==> src/rtl/jk_ff.sv <==
// Two-flip-flop JK controller.
// A purely combinational evaluator maps an externally supplied present state
// (A, B) plus inputs (x, y) to next state and output, for state-table lookup.
// A registered copy of the same machine (qa, qb) runs on clk_sys-domain clk,
// with a synchronous preset from A, B that takes priority over the JK update.
//
// Registered state table:
//   qa qb | meaning
//   0  0  | reset / idle state
//   0  1  | state B only set
//   1  0  | state A only set
//   1  1  | both set
module jk_ff (
  input  logic clk,
  input  logic rst_n,
  input  logic x,
  input  logic y,
  input  logic A,
  input  logic B,
  input  logic ld,
  output logic Aout,
  output logic Bout,
  output logic z,
  output logic qa,
  output logic qb,
  output logic zq
);

  // JK characteristic: hold, clear, set or toggle selected by (j, k).
  function automatic logic jk_next(input logic j, input logic k, input logic cur);
    return (j & ~cur) | (~k & cur);
  endfunction

  logic ja_c, ka_c, jb_c, kb_c;
  logic ja_q, ka_q, jb_q, kb_q;
  logic qa_next, qb_next;

  // Table-lookup path: next state and output from the supplied present state.
  always_comb begin
    ja_c = (B & x) | (~B & ~y);
    ka_c = ~B & x & ~y;
    jb_c = ~A & x;
    kb_c = A | (x & ~y);
    Aout = jk_next(ja_c, ka_c, A);
    Bout = jk_next(jb_c, kb_c, B);
    z    = ~x & ~y & (A | B);
  end

  // Running machine: JK next state from the registered state, preset wins.
  always_comb begin
    ja_q    = (qb & x) | (~qb & ~y);
    ka_q    = ~qb & x & ~y;
    jb_q    = ~qa & x;
    kb_q    = qa | (x & ~y);
    qa_next = jk_next(ja_q, ka_q, qa);
    qb_next = jk_next(jb_q, kb_q, qb);
    if (ld) begin
      qa_next = A;
      qb_next = B;
    end
  end

  // State register with immediate clear on reset.
  always_ff @(posedge clk or negedge rst_n) begin
    if (!rst_n) begin
      qa <= 1'b0;
      qb <= 1'b0;
    end else begin
      qa <= qa_next;
      qb <= qb_next;
    end
  end

  // Mealy output of the running machine; follows x, y between edges.
  always_comb begin
    zq = ~x & ~y & (qa | qb);
  end

endmodule

==> config.mk <==
export PLATFORM = asap7
export DESIGN_NAME = jk_ff
export DESIGN_NICKNAME = d
export VERILOG_FILES = /design/src/rtl/jk_ff.sv
export SDC_FILE = /design/constraint.sdc
export NUM_CORES = 1
export LEC_CHECK = 0
export ABC_AREA = 1
export BUFFER_PORTS_ARGS = -buffer_cell BUFx2_ASAP7_75t_R
export CORE_AREA = 1 1 5.1 5.3
export CORNER = BC
export CTS_CLUSTER_DIAMETER = 5
export DETAILED_ROUTE_END_ITERATION = 16
export DIE_AREA = 0 0 6.1 6.3
export PLACE_DENSITY = 0.56
export RECOVER_POWER = 100
export SETUP_SLACK_MARGIN = 20.0
export SYNTH_ARGS = -nofsm -noshare
export SYNTH_HDL_FRONTEND = slang
export SYNTH_SLANG_ARGS = --single-unit
==> constraint.sdc <==
# times in ps, capacitances in fF
create_clock -name clk -period 150 [get_ports clk]
set_input_delay 15 -clock clk [delete_from_list [all_inputs] [get_ports clk]]
set_output_delay 15 -clock clk [all_outputs]
set_load 1 [all_outputs]
==> results.cfg, run 1 <==
[placement]
hpwl_um = 60.1
numPortBuffers = 12
place.gp.congestion = 0.457
placedInstanceArea_um2 = 5.32

[logic_synthesis]
yosys_warnings = 1
synthArstFlopShare_pct = 100
synth.top_cell.area_share_pct = 21.5
commonest_cells_in_the_synthesized_netlist = 4 x AOI21x1, 3 x NOR2x1
post-synth-top-count-cell = AOI21x1
avgSynthCellArea_um2 = 0.122
yosysSeqAreaShare_pct = 21.5
ys_ff_latch = 2
post_synth_inst_count = 29
synth_area_um2 = 3.53
synth_top_cell_by_area = DFFASRHQNx1
synth.distinct_cells = 16
ys_top_cells_by_area = DFFASRHQNx1 21%, AOI21x1 13%, NAND2x2 8.3%
synthFlopType = DFFASRHQNx1

[timing]
worst-slew-pin-transition_ps = 45.6
post-route-period-util_pct = 86.6
finalHoldViolations = 0
finClkSkew_ps = 0.506
finalSetupTns_ps = 0
max_clock_freq_mhz = 7700
final-setup-viol-count = 0
grt_setup_unrepaired = true
final-max-slew-violation-count = 0
finalWorstPathRequiredPeriod_ps = 130
slew_headroom_pct = 85.7

[cts]
cts_root_buffer = BUFx2
cts_max_level = 1
clock_tree_from_tritoncts = done
clk-insertion-delay-late_ps = 24
cts.sinks = 2
cts_inserted_buffers = 3
clock_path_buffers = 2
cts.reportedPaths.clkPinSlew_ps = 5

[critical_path]
timing.reg2reg.setup_slack_ps = 37
r2r_end = qb$_DFF_PN0_
cp_data_required_time_ps = 135
cp.buffers_inverters = 2
slowest_delay_ps = 41
critPathCaptureType = output port
cp_max_fo = 3
cell_count_along_the_critical_path = 3
critical-path-slowest-cell = DFFASRHQNx1
crit_chain = INVx1 > OA211x2 > BUFx2
critPathTopFamily = flip-flops
criticalPathCategory = flop to output port
timing.reg2reg.worst_path_depth = 5
critical_r2r_launch = qa$_DFF_PN0_
timing.critical_path.arrival_ps = 115
crit_path_start_kind = flop

[die]
floorplan.die_area_um2 = 38.4
row_count = 15
die_y_um = 6.30
core_region_area_um2 = 16.4
die-width_um = 6.10
initial_utilization_pct = 21.5
top_level_ports = 13

[detailed_routing]
totalWireLength_um = 70
final_antenna_net_count = 0
post-route-drc-count = 0
detailedRoute.firstPassIterationCount = 1
initialDrtViolationCount = 0
routed-via-count = 315
routedWlPerCell_um = 0.886
vias_per_cell = 3.99

[global_route]
grt_pass1_vias = 328
globalRouteTotalUtil_pct = 2.63
grt_first_pass_wirelength_um = 125
grt-ovfl-total = 0
grt_start_max_net_pins = 6

[flow_run]
max_cap_violations = 0

[run_status]
result_of_the_run = finished clean

[layout]
fin_nets = 58
final.fill_count = 104
n_antenna_cell = 0
multi_input_comb_area_um2 = 2.32
final_core_util_pct = 34.8
storage_element_area_um2 = 0.758
layout.cell_area.non_filler_um2 = 5.72
layout-drive-gt1-share_pct = 55.1
area_added_between_synthesis_and_finish_pct = 62.0

[power_and_ir_drop]
p_leak_uw = 0.00267
post-layout-total-power_uw = 97.3
power_density_nw_per_um2 = 17000
highest_ir_drop_seen_on_vdd_v = 0.00310

[min_path]
hold_class = primary input to async pin
==> state kept, by name (all words and copies together) (netlist names) <==
name  flops
qa        1
qb        1
==> cell type report <==
class / instances / area share, %
clock buffer: 3 / 3.83
inverter: 6 / 5.10
multi-input combinational: 20 / 40.6
sequential: 2 / 13.3
tap: 30 / 15.3
tie: 2 / 1.53
timing repair buffer: 16 / 20.4
==> power by group <==
group          internal [uW]  total (uW)  switching [uW]  leakage, uW
logic                   18.7        40.3            21.6      0.00230
clock network           26.1        36.4            10.4     0.000130
registers               18.9        20.6            1.64     0.000236
==> through the flow <==
stage          instances  hold slack (ps)  setup WS (ps)
3_3_place_gp          72             8.27           33.5
4_1_cts               79             5.57           21.2
3_5_place_dp          72             8.34           32.9
2_1_floorplan         30            -1.90           46.1
6_report              79             5.86           20.1
5_1_grt               79             5.92           17.1
==> kinds of logic (layout without fill, tap and decap cells) <==
| family | after synthesis | after routing | share of synthesized area, % |
|---|---|---|---|
| other | 1 | 2 | 1.24 |
| buffers and inverters | 6 | 25 | 9.92 |
| AOI/OAI and AO/OA | 9 | 9 | 29.3 |
| and+or+nand+nor | 11 | 11 | 38.0 |
| DFF | 2 | 2 | 21.5 |
==> cells in the final DEF, fill, tap and decap left out, drive strengths merged, types with 2 or more instances in the layout <==
cell type and n:
BUF 19, NOR2 4, TIEHI 2, NAND2 4
AOI21 4, INV 6, DFFASRHQN 2, OAI21 2
OA211 2
==> metal layers <==
metal	GRT usage [%]	vias to the layer above	wire, um
M1	-	130	-
M2	5.62	156	24
M3	3.82	19	28
M4	1.49	10	9
M5	2.39	0	6
M6	0	0	0
M7	0	-	0
==> how the worst max path moves through the flow <==
| stage | slack, ps | end | start |
|---|---|---|---|
| 2_1_floorplan | 46 | qa$_DFF_PN0_ | qb$_DFF_PN0_ |
| 4_1_cts | 21 | zq | qb$_DFF_PN0_ |
| 5_1_grt | 17 | zq | qb$_DFF_PN0_ |
| 6_report | 20 | zq | qb$_DFF_PN0_ |
| 3_5_place_dp | 33 | zq | qb$_DFF_PN0_ |
| 3_3_place_gp | 34 | zq | qb$_DFF_PN0_ |
==> worst register-to-register path: stages, from the launching register on <==
cell and delay, ps:
DFFASRHQNx1 45, INVx3 7, BUFx2 17, NOR2x1 10, OAI21x1 10, OAI21x1 9
==> what timing repair did <==
action	in CTS	in global routing
setup buffers	2	0
gates resized for setup	0	1
endpoints found under the hold margin	2	0
pin swaps	0	1
setup endpoints to repair	1	1
hold buffers	2	0
Note: power is estimated with default switching activity, not from simulation.
==> run 2: changes to the inputs <==
--- a/config.mk
+++ b/config.mk
@@ -6,7 +6,7 @@
 export NUM_CORES = 1
 export LEC_CHECK = 0
 export ABC_AREA = 1
-export BUFFER_PORTS_ARGS = -buffer_cell BUFx2_ASAP7_75t_R
+export BUFFER_PORTS_ARGS = -buffer_cell BUFx4_ASAP7_75t_R
 export CORE_AREA = 1 1 5.1 5.3
 export CORNER = BC
 export CTS_CLUSTER_DIAMETER = 5
@@ -14,7 +14,6 @@
 export DIE_AREA = 0 0 6.1 6.3
 export PLACE_DENSITY = 0.56
 export RECOVER_POWER = 100
-export SETUP_SLACK_MARGIN = 20.0
 export SYNTH_ARGS = -nofsm -noshare
 export SYNTH_HDL_FRONTEND = slang
 export SYNTH_SLANG_ARGS = --single-unit
==> results.cfg, run 2 (synthesized netlist as in run 1, its figures left out) <==
[layout]
biggestRegsByFlops = qa (1), qb (1)
n_antenna_cell = 0
fin_nets = 57
most_used_cells_in_the_layout_excluding_fill_and_tap_cells = 12 x BUFx4, 6 x BUFx2, 5 x INVx1
layout-drive-gt1-share_pct = 54.2
mostFrequentLayoutCell = BUFx4
layoutNonFillerInstCount = 78
area_added_between_synthesis_and_finish_pct = 69.4

[power_and_ir_drop]
highest_ir_drop_seen_on_vdd_v = 0.00284
p_leak_uw = 0.00297
power_density_nw_per_um2 = 16800

[die]
initial_utilization_pct = 21.5
die_y_um = 6.30
core_region_area_um2 = 16.4
top_level_ports = 13
row_count = 15
die-width_um = 6.10
floorplan.die_area_um2 = 38.4

[cts]
cts-resized-gates = 0
cts.sinks = 2
cts_inserted_buffers = 3
clock_tree_from_tritoncts = done
cts_max_level = 1
cts.reportedPaths.clkPinSlew_ps = 5
clk-insertion-delay-late_ps = 24
cts_root_buffer = BUFx2
clock_path_buffers = 2

[min_path]
hold_class = primary input to async pin

[critical_path]
critPathCaptureType = output port
crit_path_start_kind = flop
slowest_delay_ps = 54
criticalPathCategory = flop to output port
timing.critical_path.arrival_ps = 130
cp_data_required_time_ps = 135
crit_chain = INVx2 > OA211x2 > BUFx4
cp_max_fo = 4
timing.reg2reg.worst_path_depth = 4
critical-path-slowest-cell = DFFASRHQNx1

[timing]
max_clock_freq_mhz = 6920
post-route-period-util_pct = 96.3
finalSetupTns_ps = 0
finClkSkew_ps = 0.630
final-max-slew-violation-count = 0
final-setup-viol-count = 0
slew_headroom_pct = 85.6
finalHoldViolations = 0
worst-slew-pin-transition_ps = 46.1
finalWorstPathRequiredPeriod_ps = 144
grt_setup_unrepaired = false

[detailed_routing]
vias_per_cell = 3.78
routedWlPerCell_um = 0.808
detailedRoute.firstPassIterationCount = 2
totalWireLength_um = 63
final_antenna_net_count = 0
initialDrtViolationCount = 1
post-route-drc-count = 0
routed-via-count = 295

[flow_run]
max_cap_violations = 0

[run_status]
result_of_the_run = finished clean

[global_route]
grt_start_max_net_pins = 6
globalRouteTotalUtil_pct = 2.44
grt-ovfl-total = 0
grt_pass1_vias = 326
grt_first_pass_wirelength_um = 117

[placement]
hpwl_um = 60.1
place.gp.congestion = 0.457
dp.cells = 72
numPortBuffers = 12
[run 2: layout make-up]
type	instances	area, um^2
well taps	30	0.875
multi-input cells	20	2.32
fillers	88	10.4
flip-flops and latches	2	0.758
inverters	6	0.277
repair buffers	15	1.44
clock buffers	3	0.219
tie cells	2	0.0875
[run 2: final timing paths]
kind / from / end / slack [ps]
max: qb$_DFF_PN0_ / zq / 6
min: rst_n / qb$_DFF_PN0_ / 11
max reg2reg: qb$_DFF_PN0_ / qb$_DFF_PN0_ / 37
min reg2reg: qb$_DFF_PN0_ / qb$_DFF_PN0_ / 56
max in group asynchronous: rst_n / qa$_DFF_PN0_ / 128
min in group clk: ld / qb$_DFF_PN0_ / 12
[run 2: stage by stage]
stage	area, um^2	worst slack, ps	total power [uW]	utilization (%)	hold WS (ps)
after floorplan	3.57	46.1	44.9	-	-1.90
after CTS	6.04	2.69	103	36.8	10.4
after global routing	5.98	1.23	106	36.4	9.70
final	5.98	5.50	101	36.4	10.7
after global placement	5.67	29.3	64.9	34.6	12.0
after detailed placement	5.67	28.4	64.8	34.6	12.1
[run 2: repair_timing]
item / CTS / global route
setup buffers: 0 / 1
setup endpoints to repair: 0 / 1
hold buffers: 2 / 0
hold endpoints to repair: 2 / 0
[run 2: metal layers]
layer	vias up	GRT usage (%)	routed length (um)
M7	-	0	0
M1	128	-	-
M2	142	4.60	22
M5	0	2.18	5
M4	9	1.72	9
M3	16	3.82	26
M6	0	0	0
[run 2: where the power goes]
part           internal, uW  switching, uW  leakage (uW)  total, uW
clock network          26.1           10.3      0.000130       36.4
registers              19.0           2.46      0.000236       21.4
logic                  23.0           19.8       0.00260       42.8
total                  68.0           32.6       0.00297        101
[run 2: worst max-delay path: cells and delay by family (launching register included)]
family / cells / cell delay, ps
AO/OA/AOI/OAI: 1 / 23
buffers and inverters: 2 / 29
flip-flops: 1 / 54
==> run 3: changes to the inputs <==
==> constraint.sdc (replaced) <==
# times in ps, capacitances in fF
create_clock -name clk -period 168 [get_ports clk]
set_input_delay 16.8 -clock clk [delete_from_list [all_inputs] [get_ports clk]]
set_output_delay 16.8 -clock clk [all_outputs]
set_load 1 [all_outputs]
==> results.cfg, run 3 (synthesized netlist as in run 1, its figures left out) <==
[global_route]
globalRouteTotalUtil_pct = 2.50
grt_start_max_net_pins = 6
grt_pass1_vias = 335
grt-ovfl-total = 0
grt_first_pass_wirelength_um = 121

[power_and_ir_drop]
p_leak_uw = 0.00296
highest_ir_drop_seen_on_vdd_v = 0.00255
post-layout-total-power_uw = 89.1
power_density_nw_per_um2 = 14900

[detailed_routing]
vias_per_cell = 3.74
initialDrtViolationCount = 1
routedWlPerCell_um = 0.808
final_antenna_net_count = 0
detailedRoute.firstPassIterationCount = 2
post-route-drc-count = 0
totalWireLength_um = 63
routed-via-count = 292

[timing]
final-setup-viol-count = 0
finalWorstPathRequiredPeriod_ps = 153
worst-slew-pin-transition_ps = 46.0
grt_setup_unrepaired = false
max_clock_freq_mhz = 6540
finalSetupTns_ps = 0
slew_headroom_pct = 85.6
finalHoldViolations = 0
final-max-slew-violation-count = 0
finClkSkew_ps = 0.631
post-route-period-util_pct = 91.0

[die]
die_y_um = 6.30
top_level_ports = 13
core_region_area_um2 = 16.4
initial_utilization_pct = 21.5
die-width_um = 6.10
floorplan.die_area_um2 = 38.4
row_count = 15

[critical_path]
critPathCaptureType = output port
criticalPathCategory = flop to output port
cp_data_required_time_ps = 151
timing.reg2reg.worst_path_depth = 3
timing.critical_path.arrival_ps = 136
r2r_end = qa$_DFF_PN0_
critical_r2r_launch = qb$_DFF_PN0_
timing.reg2reg.setup_slack_ps = 63
crit_path_start_kind = flop
cp_max_fo = 4

[placement]
hpwl_um = 60.1
numPortBuffers = 12
place.gp.congestion = 0.457

[cts]
cts_inserted_buffers = 3
cts.sinks = 2
cts_max_level = 1
ctsHoldBuffers = 3
clk-insertion-delay-late_ps = 24
clock_tree_from_tritoncts = done
cts_root_buffer = BUFx2
cts.reportedPaths.clkPinSlew_ps = 5
clock_path_buffers = 2
cts-resized-gates = 0
cts.repair_timing.setup_buffer_count = 0

[layout]
fin_nets = 57
area_added_between_synthesis_and_finish_pct = 69.0
layout-drive-gt1-share_pct = 52.1
storage_element_area_um2 = 0.758
most_used_cells_in_the_layout_excluding_fill_and_tap_cells = 12 x BUFx4, 6 x INVx1, 6 x BUFx2
final.fill_count = 87
n_antenna_cell = 0
multi_input_comb_area_um2 = 2.32
final_core_util_pct = 36.4
biggestRegsByFlops = qa (1), qb (1)
mostFrequentLayoutCell = BUFx4

[run_status]
result_of_the_run = finished clean

[min_path]
hold_class = primary input to async pin

[flow_run]
max_cap_violations = 0
-- run 3: cell types whose count changed in the layout (fill, tap and decap cells not counted) --
| cell | change |
|---|---|
| INVx1 | +1 |
| INVx2 | -1 |
-- run 3: worst max-delay path by stage --
| stage | startpoint | to | depth (start not counted) |
|---|---|---|---|
| floorplan | qb$_DFF_PN0_ | zq | 2 |
| global placement | qb$_DFF_PN0_ | zq | 3 |
| detailed placement | qb$_DFF_PN0_ | zq | 3 |
| CTS | qb$_DFF_PN0_ | zq | 3 |
| global route | qb$_DFF_PN0_ | zq | 3 |
| finish | qb$_DFF_PN0_ | zq | 3 |
-- run 3: area by class of cell --
cell class / count / share of cell area (%)
well taps: 30 / 14.7
multi-input cells: 20 / 38.9
repair buffers: 15 / 24.2
clock buffers: 3 / 3.67
inverters: 6 / 4.40
flip-flops and latches: 2 / 12.7
tie cells: 2 / 1.47
-- run 3: where the power goes --
group / internal, uW / total [uW] / switching [uW]
Sequential: 16.9 / 18.9 / 1.99
Combinational: 20.1 / 37.7 / 17.6
Clock: 23.3 / 32.5 / 9.20
Total: 60.3 / 89.1 / 28.8
-- run 3: critical path: stages (launching register included) --
cell and delay (ps):
DFFASRHQNx1 52, INVx1 16, OA211x2 25, BUFx4 19
-- run 3: routing by layer --
metal,wire [um],part of all wire (%),global-route usage (%),up-vias
M6,0,0,0,0
M7,0,0,0,-
M2,22,35,4.81,139
M3,25,40,3.91,16
M1,-,-,-,128
M5,5,7.9,2.18,0
M4,9,14,1.72,9
-- run 3: stage by stage --
stage | instance area [um^2] | worst slack [ps] | cells | hold slack (ps)
finish | 5.96 | 15.1 | 78 | 11.4
global route | 5.96 | 9.77 | 78 | 10.6
CTS | 6.11 | 18.9 | 78 | 11.1
detailed placement | 5.67 | 44.6 | 72 | 13.9
global placement | 5.67 | 45.5 | 72 | 13.8
floorplan | 3.57 | 63.2 | 30 | -0.103
